### config.mk
export PLATFORM = ihp-sg13g2
export DESIGN_NAME = t05_sd_arbiter
export DESIGN_NICKNAME = d
export VERILOG_FILES = /design/src/rtl/t05_sd_arbiter.sv
export SDC_FILE = /design/constraint.sdc
export NUM_CORES = 1
export LEC_CHECK = 0
export ABC_AREA = 1
export BUFFER_PORTS_ARGS = -buffer_cell sg13g2_buf_4
export CORE_AREA = 17 17 185 188
export DETAILED_ROUTE_END_ITERATION = 7
export DIE_AREA = 0 0 202 205
export PLACE_DENSITY_LB_ADDON = 0.15
export SKIP_CTS_REPAIR_TIMING = 1
export SLEW_MARGIN = 20
export SYNTH_ARGS = -nofsm -noshare
export SYNTH_HDL_FRONTEND = slang
export SYNTH_SLANG_ARGS = --single-unit
### constraint.sdc
create_clock -name clk_i -period 2.72 [get_ports clk_i]
set_clock_uncertainty 0.15 [all_clocks]
set_input_delay 0.408 -clock clk_i [delete_from_list [all_inputs] [get_ports clk_i]]
set_output_delay 0.408 -clock clk_i [all_outputs]
set_load 0.01 [all_outputs]
### src/rtl/t05_sd_arbiter.sv
// SD-card transfer arbiter: sequences SPI read bursts and a terminal write burst, every step paced by serial_clk ticks.
// state | meaning: INIT power-up wait, IDLE arbitrate, RD_CMD/RD_SHIFT/RD_CAP/RD_STOP read burst, WR_CMD/WR_DATA/WR_END write burst, HALT terminal
module t05_sd_arbiter #(
   parameter int unsigned INIT_TICKS = 400,
   parameter int unsigned CMD_TICKS  = 48
) (
   input  logic        clk_i,
   input  logic        rst_i,
   input  logic        serial_clk_i,
   input  logic        rd_req_i,
   input  logic [31:0] rd_addr_i,
   input  logic [15:0] rd_count_i,
   output logic [7:0]  rd_data_o,
   output logic        rd_valid_o,
   output logic        rd_done_o,
   input  logic        wr_req_i,
   input  logic [31:0] wr_addr_i,
   input  logic [15:0] wr_count_i,
   input  logic [7:0]  wr_byte_i,
   output logic        wr_take_o,
   output logic        wr_done_o,
   output logic        read_en_o,
   output logic        write_en_o,
   output logic        read_stop_o,
   output logic        writebit_o,
   output logic [31:0] read_address_o,
   output logic [31:0] write_address_o,
   input  logic [7:0]  read_output_i,
   input  logic        finish_i,
   output logic        busy_o,
   output logic        halted_o
);

   typedef enum logic [3:0] {
      S_INIT, S_IDLE, S_RD_CMD, S_RD_SHIFT, S_RD_CAP, S_RD_STOP,
      S_WR_CMD, S_WR_DATA, S_WR_END, S_HALT
   } state_t;

   localparam logic [15:0] INIT_LAST = 16'(INIT_TICKS - 1);
   localparam logic [15:0] CMD_LAST  = 16'(CMD_TICKS - 1);
   localparam logic [15:0] CMD_END   = 16'(CMD_TICKS);

   state_t      state_q;
   logic [15:0] tmr_q;
   logic [15:0] cnt_q;
   logic [7:0]  shift_q;
   logic [7:0]  rd_data_q;
   logic        rd_valid_q, rd_done_q, wr_take_q, wr_done_q;
   logic        read_en_q, write_en_q, read_stop_q, writebit_q;
   logic [31:0] read_address_q, write_address_q;
   logic        busy_q, halted_q;

   always_ff @(posedge clk_i) begin
      if (rst_i) begin
         state_q         <= S_INIT;
         tmr_q           <= '0;
         cnt_q           <= '0;
         shift_q         <= '0;
         rd_data_q       <= '0;
         rd_valid_q      <= 1'b0;
         rd_done_q       <= 1'b0;
         wr_take_q       <= 1'b0;
         wr_done_q       <= 1'b0;
         read_en_q       <= 1'b0;
         write_en_q      <= 1'b0;
         read_stop_q     <= 1'b0;
         writebit_q      <= 1'b0;
         read_address_q  <= '0;
         write_address_q <= '0;
         busy_q          <= 1'b1;
         halted_q        <= 1'b0;
      end else begin
         // strobes are one clk wide even when ticks are sparse
         rd_valid_q <= 1'b0;
         rd_done_q  <= 1'b0;
         wr_take_q  <= 1'b0;
         wr_done_q  <= 1'b0;
         if (serial_clk_i) begin
            case (state_q)
               S_INIT: begin
                  if (tmr_q == INIT_LAST) begin
                     tmr_q   <= '0;
                     busy_q  <= 1'b0;
                     state_q <= S_IDLE;
                  end else begin
                     tmr_q <= tmr_q + 16'd1;
                  end
               end
               S_IDLE: begin
                  tmr_q <= '0;
                  if (rd_req_i) begin
                     if (rd_count_i == 16'd0) begin
                        rd_done_q <= 1'b1;
                     end else begin
                        read_address_q <= rd_addr_i;
                        cnt_q          <= rd_count_i;
                        read_en_q      <= 1'b1;
                        busy_q         <= 1'b1;
                        state_q        <= S_RD_CMD;
                     end
                  end else if (wr_req_i) begin
                     if (wr_count_i == 16'd0) begin
                        wr_done_q <= 1'b1;
                     end else begin
                        write_address_q <= wr_addr_i;
                        cnt_q           <= wr_count_i;
                        read_stop_q     <= 1'b1;
                        write_en_q      <= 1'b1;
                        busy_q          <= 1'b1;
                        state_q         <= S_WR_CMD;
                     end
                  end
               end
               S_RD_CMD: begin
                  if (tmr_q == CMD_LAST) begin
                     tmr_q     <= '0;
                     read_en_q <= 1'b0;
                     state_q   <= S_RD_SHIFT;
                  end else begin
                     tmr_q <= tmr_q + 16'd1;
                  end
               end
               S_RD_SHIFT: begin
                  if (tmr_q == 16'd7) begin
                     tmr_q     <= '0;
                     read_en_q <= 1'b1;
                     state_q   <= S_RD_CAP;
                  end else begin
                     tmr_q <= tmr_q + 16'd1;
                  end
               end
               S_RD_CAP: begin
                  rd_data_q  <= read_output_i;
                  rd_valid_q <= 1'b1;
                  cnt_q      <= cnt_q - 16'd1;
                  read_en_q  <= 1'b0;
                  tmr_q      <= '0;
                  if (cnt_q == 16'd1) begin
                     read_stop_q <= 1'b1;
                     state_q     <= S_RD_STOP;
                  end else begin
                     state_q <= S_RD_SHIFT;
                  end
               end
               S_RD_STOP: begin
                  if (tmr_q == CMD_LAST) begin
                     tmr_q       <= '0;
                     read_stop_q <= 1'b0;
                     rd_done_q   <= 1'b1;
                     busy_q      <= 1'b0;
                     state_q     <= S_IDLE;
                  end else begin
                     tmr_q <= tmr_q + 16'd1;
                  end
               end
               S_WR_CMD: begin
                  // tmr 0 is the shared read_stop/write_en tick, then CMD_TICKS of write_en alone
                  read_stop_q <= 1'b0;
                  if (tmr_q == CMD_END) begin
                     tmr_q      <= '0;
                     shift_q    <= wr_byte_i;
                     writebit_q <= wr_byte_i[7];
                     wr_take_q  <= 1'b1;
                     state_q    <= S_WR_DATA;
                  end else begin
                     tmr_q <= tmr_q + 16'd1;
                  end
               end
               S_WR_DATA: begin
                  if (tmr_q == 16'd7) begin
                     tmr_q <= '0;
                     if (cnt_q == 16'd1) begin
                        cnt_q      <= '0;
                        write_en_q <= 1'b0;
                        writebit_q <= 1'b0;
                        state_q    <= S_WR_END;
                     end else begin
                        cnt_q      <= cnt_q - 16'd1;
                        shift_q    <= wr_byte_i;
                        writebit_q <= wr_byte_i[7];
                        wr_take_q  <= 1'b1;
                     end
                  end else begin
                     tmr_q      <= tmr_q + 16'd1;
                     writebit_q <= shift_q[6];
                     shift_q    <= {shift_q[6:0], 1'b0};
                  end
               end
               S_WR_END: begin
                  if (finish_i) begin
                     wr_done_q <= 1'b1;
                     halted_q  <= 1'b1;
                     state_q   <= S_HALT;
                  end
               end
               S_HALT: begin
                  state_q <= S_HALT;
               end
               default: begin
                  state_q <= S_INIT;
               end
            endcase
         end
      end
   end

   assign rd_data_o       = rd_data_q;
   assign rd_valid_o      = rd_valid_q;
   assign rd_done_o       = rd_done_q;
   assign wr_take_o       = wr_take_q;
   assign wr_done_o       = wr_done_q;
   assign read_en_o       = read_en_q;
   assign write_en_o      = write_en_q;
   assign read_stop_o     = read_stop_q;
   assign writebit_o      = writebit_q;
   assign read_address_o  = read_address_q;
   assign write_address_o = write_address_q;
   assign busy_o          = busy_q;
   assign halted_o        = halted_q;

endmodule

==> results of run 1 <==
-- power by group through the flow --
stage,sequential (mW),clock (mW),combinational (mW)
2_1_floorplan,2.93,0,0.790
4_1_cts,2.92,2.47,1.22
6_report,2.92,2.43,1.22
3_3_place_gp,2.94,0,1.21
3_5_place_dp,2.94,0,1.21
5_1_grt,2.94,2.56,1.37
-- layer usage --
layer   GRT usage  share of wire
Metal3     0.1389           0.42
Metal5          0              0
Metal4          0          0.018
Metal2     0.2407           0.56
-- flip-flops by register name (all words and copies together) (netlist names), 4 cells and up --
signal	cells
state_q	4
read_address_o	32
shift_q	7
tmr_q	16
rd_data_o	8
write_address_o	32
cnt_q	16
-- Yosys cell counts (all sizes together) --
cell type and n:
a21o 3, a21oi 126, a221oi 2, and2 1
and3 1, buf 42, dfrbpq 125, inv 140
mux2 1, nand2 109, nand2b 10, nand3 29
nand3b 3, nand4 5, nor2 90, nor2b 21
nor3 35, nor4 12, o21ai 106, tiehi 1
xnor2 5, xor2 2
-- cell type report --
class / count / area (um2)
Clock buffer: 49 / 1504
Multi-Input combinational cell: 561 / 5108
Tie cell: 125 / 907.2
Sequential cell: 125 / 6124
Timing Repair Buffer: 252 / 3282
Clock inverter: 3 / 16.33
Inverter: 140 / 796.5
Fill cell: 1499 / 10120
-- cells in the final DEF (no fill, tap or decap) --
master / netlist / final
a21o_1: 3 / 3
a21oi_1: 120 / 120
a21oi_2: 6 / 6
a221oi_1: 2 / 2
and2_1: 1 / 1
and3_1: 1 / 1
buf_1: 19 / 48
buf_16: 1 / 16
buf_2: 12 / 5
buf_4: 6 / 199
buf_8: 4 / 33
dfrbpq_1: 125 / 125
inv_1: 131 / 134
inv_2: 6 / 6
inv_4: 2 / 2
inv_8: 1 / 1
mux2_1: 1 / 1
nand2_1: 93 / 93
nand2_2: 16 / 16
nand2b_1: 10 / 10
nand3_1: 29 / 29
nand3b_1: 3 / 3
nand4_1: 5 / 5
nor2_1: 71 / 71
nor2_2: 19 / 19
nor2b_1: 16 / 16
nor2b_2: 5 / 5
nor3_1: 23 / 23
nor3_2: 12 / 12
nor4_1: 12 / 12
o21ai_1: 106 / 106
tiehi: 1 / 125
xnor2_1: 5 / 5
xor2_1: 2 / 2
-- how the worst min path moves through the flow --
stage	startpoint	to	slack, ps	cells past startpoint
4_1_cts	rst_i	rd_done_o	40	2
5_1_grt	wr_addr_i[5]	write_address_o[5]	50	3
3_5_place_dp	read_address_o[0]	read_address_o[0]	130	2
3_3_place_gp	write_address_o[5]	write_address_o[5]	130	2
6_report	rst_i	rd_done_o	60	2
2_1_floorplan	cnt_q[5]	cnt_q[5]	120	2
-- stage by stage --
| step | power [mW] | std cells |
|---|---|---|
| after floorplan | 3.724 | 993 |
| after global placement | 4.142 | 1203 |
| after detailed placement | 4.156 | 1203 |
| after CTS | 6.612 | 1255 |
| after global routing | 6.871 | 1255 |
| final | 6.573 | 1255 |
-- kinds of logic (layout without fill, tap and decap cells) --
logic type | count (synthesis) | after routing | share of synthesized area
flip-flops | 125 | 125 | 0.4896
AND/OR/NAND/NOR | 316 | 316 | 0.2225
AO/OA/AOI/OAI | 237 | 237 | 0.1762
other | 1 | 125 | 0.0005802
XOR/XNOR | 7 | 7 | 0.008123
multiplexers | 1 | 1 | 0.001451
buffers and inverters | 182 | 444 | 0.1015
==> metrics.yaml, run 1 <==
grtUsageTotal: 0.09176
wl_metal2_um: 15890
nets: 1372
cp_num_cells: 9
path_clk_slew_ps: 20
num_antenna_cells: 0
areaGrowthSynthToFinish_pct: 41.80
setup_slack_ps: 650.2
hold_viol_final: 0
synth_seq_area_share: 0.4896
drt-total-wl_um: 28130
rr_endpoint: "write_address_o[14]"
synth_area_um2: 12510
wl_metal3_um: 11750
cts_buffers: 49
portBuffers: 199
synth_area_leaders: "dfrbpq_1, a21oi_1, o21ai_1"
vdd_ir_drop_max_uv: 3854
drive_above_1_share: 0.2550
synth_top_area_share: 0.4896
critPathLaunchType: "flip-flop"
place_ws_ps: 407.4
htree_num_levels: 5
switchingPower_mw: 1.477
crit_fanout: 8
num_io_pins: 200
p_leak_nw: 753.1
vias: 6531
globalplace.congestion: 0.5653
critical_path_buf_inv_count: 4
dr.pass1.iters: 4
crit_end: "write_address_o[14]"
die_w_um: 202
yosys.area.top_type: "dfrbpq_1"
r2r_slack_ps: 650
min_period_ps: 2070
tap-cell-count: 0
wl_metal4_um: 495
antenna_found_initial: 0
grt_first_pass_wirelength_um: 43890
cts_tree: "done"
synth_area_per_cell_um2: 14.39
synth.distinct_cells: 34
clkPwrFrac: 0.370
fmax_mhz: 483.1
fin_area_um2: 17740
critPathRequiredTime_ps: 2820
grt_pass1_vias: 6747
syn_inst: 869
coreArea_um2: 27860
final_util: 0.6366
hpwlAfterDp_um: 22700
drv_slew: 0
final_antenna_net_count: 0
crit_start: "state_q[0]"
slowest_stage: "nand4_1"
fin_setup_tns_ps: 0
fin_crit_sh: 0.7609
maxSlewHeadroom: 0.7975
violations: "fanout limit"
cpPeakStageDelay_ps: 480
cp_top_family: "simple AND/OR/NAND/NOR gates"
cp-end-kind: "flip-flop"
postPlaceCellArea_um2: 16220
crit_type: "flip-flop to flip-flop"
pwr-share-comb: 0.186
root_buffer: "buf_8"
final-setup-viol-count: 0
crit_chain: "inv_4 -> nor3_2 -> nand2_2 -> inv_1 -> nand4_1 -> buf_2 -> buf_1 -> o21ai_1 -> a21oi_1"
arrival_ps: 2170
status: "complete, but fails checks"
initial_core_util: 0.4489
pwr-share-seq: 0.444
fp.dieArea_um2: 41410
hold-worst-slack_ps: 62.40
clock_path_buffers: 3
grt_max_degree: 17
yosys_warnings: 1
rr_startpoint: "state_q[0]"
viasPerCell: 5.204
p_int_mw: 5.095
rsz0062_at_grt: "no"
grt_overflow: 0
cts_num_sinks: 125
worstMarginPinSlew_ps: 507.7
sw_frac_of_total: 0.2247
die_h_um: 205
drt-initial-drc-count: 354
clk_latency_ps: 370
drc_errors: 0
drv_fanout: 1
num_rows: 44
holdCritPathClass: "input pin to flip-flop"
wl_per_cell_um: 22.42
powerDensity_nw_per_um2: 370.6
worstRegToRegCells: 9
max_cap_violations: 0
ys_seq_elements: 125
No activity file was read; power rests on OpenSTA's default activity.
==> inputs of run 2 (changes only) <==
Clock period 2.72 ns to 1.8 ns, I/O delays scaled along.
==> run 2 against run 1 <==
The flow still finishes with violations (fanout limit); via count rose by 8.5%; register-to-register slack got worse by 500 ps; worst hold slack got worse by 47 ps; sequential cell count did not move; clock power rose by 51%; first-iteration DRC count fell by 9.3%; utilization rose by 5.9 points; combinational power rose by 66%; final area rose by 9.3%; power rose by 54%; final cell count rose by 8.4%.
==> metrics.yaml, run 2 (synthesis results as in run 1) <==
num_antenna_cells: 0  # unchanged
critPathRequiredTime_ps: 1890  # was 2820 ps
holdCritPathClass: "input pin to flip-flop"  # unchanged
fmax_mhz: 606.2  # was 483.1 MHz
critical_path_buf_inv_count: 5  # was 4
min_period_ps: 1650  # was 2070 ps
hpwlAfterDp_um: 22890  # was 22700 um
areaGrowthSynthToFinish_pct: 54.97  # was 41.80%
drc_errors: 0  # unchanged
wl_metal3_um: 12750  # was 11750 um
drt-initial-drc-count: 321  # was 354
wl_metal2_um: 17560  # was 15890 um
slowest_stage: "nand4_1"  # unchanged
die_h_um: 205  # unchanged
cts_tree: "done"  # unchanged
final-setup-viol-count: 0  # unchanged
die_w_um: 202  # unchanged
status: "complete, but fails checks"  # unchanged
clock_path_buffers: 3  # unchanged
pwr-share-comb: 0.200  # was 0.186
fin_crit_sh: 0.9165  # was 0.7609
drv_fanout: 1  # unchanged
num_rows: 44  # unchanged
maxSlewHeadroom: 0.8607  # was 0.7975
switchingPower_mw: 2.299  # was 1.477 mW
htree_num_levels: 5  # unchanged
clk_latency_ps: 360  # was 370 ps
antenna_found_initial: 0  # unchanged
root_buffer: "buf_8"  # unchanged
violations: "fanout limit"  # unchanged
fin_area_um2: 19390  # was 17740 um2
grt_pass1_vias: 6765  # was 6747
drt-total-wl_um: 31100  # was 28130 um
vdd_ir_drop_max_uv: 13370  # was 3854 uV
p_leak_nw: 705.1  # was 753.1 nW
clkPwrFrac: 0.363  # was 0.370
tap-cell-count: 0  # unchanged
drive_above_1_share: 0.2506  # was 0.2550
mostFrequentLayoutCell: "buf_4"  # unchanged
arrival_ps: 1730  # was 2170 ps
fp.dieArea_um2: 41410  # unchanged
coreArea_um2: 27860  # unchanged
fin_setup_tns_ps: 0  # unchanged
sw_frac_of_total: 0.2271  # was 0.2247
grt_max_degree: 17  # unchanged
num-fill-cells: 1290  # was 1499
hold_viol_final: 0  # unchanged
drv_slew: 0  # unchanged
cp-end-kind: "flip-flop"  # unchanged
num_io_pins: 200  # unchanged
powerDensity_nw_per_um2: 522.3  # was 370.6 nW/um2
wl_metal4_um: 786  # was 495 um
crit_chain: "inv_4 -> nor3_2 -> nand2_2 -> inv_1 -> nand4_1 -> buf_8 -> buf_4 -> buf_1 -> o21ai_1 -> a21oi_1"  # was inv_4 -> nor3_2 -> nand2_2 -> inv_1 -> nand4_1 -> buf_2 -> buf_1 -> o21ai_1 -> a21oi_1
crit_fanout: 8  # unchanged
cpPeakStageDelay_ps: 230  # was 480 ps
portBuffers: 199  # unchanged
final_antenna_net_count: 0  # unchanged
grt_overflow: 0  # unchanged
viasPerCell: 5.206  # was 5.204
initial_core_util: 0.4489  # unchanged
globalplace.congestion: 0.5662  # was 0.5653
power_mw: 10.13  # was 6.573 mW
p_int_mw: 7.825  # was 5.095 mW
dr.pass1.iters: 4  # unchanged
pwr-share-seq: 0.437  # was 0.444
postPlaceCellArea_um2: 16480  # was 16220 um2
wl_per_cell_um: 22.85  # was 22.42 um
mostFrequentLayoutCells: "buf_4, inv_1, tiehi"  # was buf_4, inv_1, dfrbpq_1, tiehi, a21oi_1
max_cap_violations: 0  # unchanged
grt_first_pass_wirelength_um: 44050  # was 43890 um
cp_top_family: "buffers and inverters"  # was simple AND/OR/NAND/NOR gates
hold-worst-slack_ps: 15.85  # was 62.40 ps
vias: 7086  # was 6531
cts_num_sinks: 125  # unchanged
grtUsageTotal: 0.09192  # was 0.09176
critPathLaunchType: "flip-flop"  # unchanged
cts_buffers: 49  # unchanged
worstMarginPinSlew_ps: 349.4  # was 507.7 ps
nets: 1478  # was 1372
rsz0062_at_grt: "no"  # unchanged
r2r_slack_ps: 150  # was 650 ps
path_clk_slew_ps: 20  # about the same
crit_type: "flip-flop to flip-flop"  # unchanged
## run 2: through the flow
stage,setup WS [ps],std cells,utilization
after global placement,81.90,1219,0.5915
after detailed placement,4.994,1219,0.5915
final,150.3,1361,0.6958
after global routing,1.820,1361,0.6958
after floorplan,339.6,993,-
after CTS,67.94,1271,0.6461
## run 2: final cells by class
type | instances | area [um2] | share of cell area
Tie cell | 125 | 907.2 | 0.04680
Multi-Input combinational cell | 561 | 5113 | 0.2638
Inverter | 140 | 796.5 | 0.04109
Clock buffer | 49 | 1504 | 0.07759
Timing Repair Buffer | 358 | 4922 | 0.2539
Sequential cell | 125 | 6125 | 0.3160
Clock inverter | 3 | 16.33 | 0.0008424
## run 2: routing by layer
| layer | up-vias | share of wire | global-route usage |
|---|---|---|---|
| Metal1 | 3793 | - | - |
| Metal2 | 3172 | 0.56 | 0.2356 |
| Metal3 | 121 | 0.41 | 0.1423 |
| Metal4 | 0 | 0.025 | 0.001303 |
| Metal5 | - | 0 | 0 |
## run 2: worst paths after layout
kind,startpoint,endpoint,cells past startpoint
setup / recovery,state_q[0],read_address_o[20],10
hold / removal,wr_byte_i[6],shift_q[6],4
setup reg to reg,state_q[0],read_address_o[20],10
hold reg to reg,read_address_o[8],read_address_o[8],2
## run 2: power groups by stage
stage	sequential (mW)	combinational, mW	clock [mW]
after floorplan	4.43	1.19	0
after global placement	4.44	1.86	0
after detailed placement	4.45	1.87	0
after CTS	4.42	1.88	3.71
after global routing	4.45	2.23	3.85
final	4.43	2.02	3.68
## run 2: worst register-to-register path: cells and delay by family (launching register included)
| family | cells | stage delay, ps |
|---|---|---|
| and+or+nand+nor | 3 | 470 |
| DFF | 1 | 210 |
| AOI/OAI and AO/OA | 2 | 170 |
| buffers and inverters | 5 | 510 |
==> inputs of run 3 (changes only) <==
Settings changed: BUFFER_PORTS_ARGS -buffer_cell sg13g2_buf_4 to -buffer_cell sg13g2_buf_2, GPL_TIMING_DRIVEN from default to 0.
==> run 3 against run 2 <==
Highest routed layer unchanged; non-clock buffer count is 16 higher; worst setup slack worse by 58 ps; combinational power decreased by 3%; die area stayed put; the run still ends with fanout limit unresolved; fmax shrank 3.4%; power is 0.92% lower; utilization fell by 3.1 points; largest power group unchanged; sequential share of layout area is 1.5 points higher; sequential cell count is the same.
==> metrics.yaml, run 3 (synthesis results as in run 1) <==
status: "complete, but fails checks"  # unchanged
violations: "fanout limit"  # unchanged
grt_overflow: 0  # unchanged
grt_pass1_vias: 6993  # was 6765
areaGrowthSynthToFinish_pct: 48.10  # was 54.97%
num_rows: 44  # unchanged
cp_top_family: "simple AND/OR/NAND/NOR gates"  # was buffers and inverters
p_leak_nw: 722.3  # was 705.1 nW
r2r_slack_ps: 90  # was 150 ps
portBuffers: 197  # was 199
fin_setup_tns_ps: 0  # unchanged
antenna_found_initial: 0  # unchanged
max_cap_violations: 0  # unchanged
wl_per_cell_um: 23.28  # was 22.85 um
final_util: 0.6649  # was 0.6958
worstRegToRegCells: 9  # was 10
maxSlewHeadroom: 0.8769  # was 0.8607
p_int_mw: 7.745  # was 7.825 mW
hold_end: "write_address_o[6]"  # was shift_q[6]
cts_buffers: 49  # unchanged
hpwlAfterDp_um: 23970  # was 22890 um
cp-end-kind: "flip-flop"  # unchanged
tap-cell-count: 0  # unchanged
viasPerCell: 5.222  # was 5.206
num_antenna_cells: 0  # unchanged
htree_num_levels: 5  # unchanged
postPlaceCellArea_um2: 15460  # was 16480 um2
crit_type: "flip-flop to flip-flop"  # unchanged
power_mw: 10.03  # was 10.13 mW
globalplace.congestion: 0.5741  # was 0.5662
mostFrequentLayoutCell: "buf_2"  # was buf_4
path_clk_slew_ps: 20  # about the same
fin_crit_sh: 0.9485  # was 0.9165
min_period_ps: 1707  # was 1650 ps
cts_tree: "done"  # unchanged
clkPwrFrac: 0.366  # was 0.363
fmax_mhz: 585.7  # was 606.2 MHz
clock_path_buffers: 3  # unchanged
pwr-share-seq: 0.439  # was 0.437
fp.dieArea_um2: 41410  # unchanged
vias: 7191  # was 7086
worstMarginPinSlew_ps: 308.5  # was 349.4 ps
dr.pass1.iters: 4  # unchanged
crit_fanout: 8  # unchanged
cpPeakStageDelay_ps: 300  # was 230 ps
initial_core_util: 0.4489  # unchanged
drv_fanout: 1  # unchanged
rr_endpoint: "rd_data_o[6]"  # was read_address_o[20]
powerDensity_nw_per_um2: 541.6  # was 522.3 nW/um2
grt_max_degree: 17  # unchanged
hold_viol_final: 0  # unchanged
worstHoldStart: "wr_addr_i[6]"  # was wr_byte_i[6]
crit_chain: "buf_1 -> nor2_1 -> inv_1 -> nor2_2 -> nand2_1 -> buf_1 -> buf_1 -> o21ai_1 -> a21oi_1"  # was inv_4 -> nor3_2 -> nand2_2 -> inv_1 -> nand4_1 -> buf_8 -> buf_4 -> buf_1 -> o21ai_1 -> a21oi_1
final-setup-viol-count: 0  # unchanged
mostFrequentLayoutCells: "buf_2, inv_1, tiehi"  # was buf_4, inv_1, tiehi
drt-initial-drc-count: 402  # was 321
num_io_pins: 200  # unchanged
switchingPower_mw: 2.286  # was 2.299 mW
clk_latency_ps: 360  # about the same
rr_startpoint: "state_q[0]"  # unchanged
sw_frac_of_total: 0.2279  # was 0.2271
coreArea_um2: 27860  # unchanged
pwr-share-comb: 0.195  # was 0.200
vdd_ir_drop_max_uv: 11240  # was 13370 uV
arrival_ps: 1790  # was 1730 ps
grtUsageTotal: 0.09648  # was 0.09192
fin_area_um2: 18530  # was 19390 um2
drt-total-wl_um: 32060  # was 31100 um
critPathLaunchType: "flip-flop"  # unchanged
hold_depth: 3  # was 4
final_antenna_net_count: 0  # unchanged
die_w_um: 202  # unchanged
crit_path_frequent_cell: "buf_1"
critical_path_buf_inv_count: 4  # was 5
holdCritPathClass: "input pin to flip-flop"  # unchanged
die_h_um: 205  # unchanged
cts_num_sinks: 125  # unchanged
nets: 1494  # was 1478
drive_above_1_share: 0.2600  # was 0.2506
grt_first_pass_wirelength_um: 46170  # was 44050 um
slowest_stage: "nand2_1"  # was nand4_1
drv_slew: 0  # unchanged
drc_errors: 0  # unchanged
root_buffer: "buf_8"  # unchanged
critPathRequiredTime_ps: 1880  # was 1890 ps
==> run 3: cell types whose count changed in the layout (fill, tap and decap cells not counted), moves of 2 or more <==
cell / before / now
dfrbpq_2: 1 / 3
buf_2: 12 / 217
dfrbpq_1: 124 / 122
buf_4: 205 / 10
inv_4: 2 / 4
buf_1: 56 / 61
==> run 3: worst min-delay path, cell delays in order <==
cell,delay (ps)
buf_2,60
o21ai_1,110
a21oi_1,50
==> run 3: worst max-delay path by stage <==
stage                         from                   to  slack (ps)  depth (start not counted)
floorplan           rd_count_i[14]            cnt_q[13]         340                          8
global placement     rd_count_i[0]            cnt_q[13]        -110                         12
detailed placement   rd_count_i[0]            cnt_q[11]        -370                         12
CTS                     state_q[0]  write_address_o[26]        -230                         11
global route            state_q[3]  write_address_o[13]         -10                         10
finish                  state_q[0]         rd_data_o[6]          90                          9
==> run 3: cell type report <==
type	count	area, um2
Timing Repair Buffer	332	3567
Buffer	42	473.6
Clock inverter	3	16.33
Tie cell	125	907.2
Inverter	140	805.6
Sequential cell	125	6129
Fill cell	1392	9337
Clock buffer	49	1504
Multi-Input combinational cell	561	5122
==> run 3: stage by stage <==
step | hold WS (ps) | std cells | worst slack (ps)
finish | 15.84 | 1377 | 92.72
global route | 12.48 | 1377 | -13.30
CTS | -76.65 | 1279 | -227.1
detailed placement | 126.9 | 1227 | -374.5
global placement | 124.4 | 1190 | -107.5
floorplan | 120.3 | 993 | 339.6
==> run 3: power by group through the flow <==
stage | combinational (mW) | sequential [mW] | clock [mW]
6_report | 1.95 | 4.41 | 3.67
5_1_grt | 2.17 | 4.44 | 3.85
4_1_cts | 1.78 | 4.41 | 3.71
3_5_place_dp | 1.76 | 4.43 | 0
3_3_place_gp | 1.72 | 4.42 | 0
2_1_floorplan | 1.19 | 4.43 | 0
==> run 3: layer usage <==
layer / global-route usage / vias to the layer above / wire [um]
Metal1: - / 3818 / -
Metal2: 0.2494 / 3227 / 17930
Metal3: 0.1485 / 146 / 13340
Metal4: 0.0004343 / 0 / 791
Metal5: 0 / - / 0
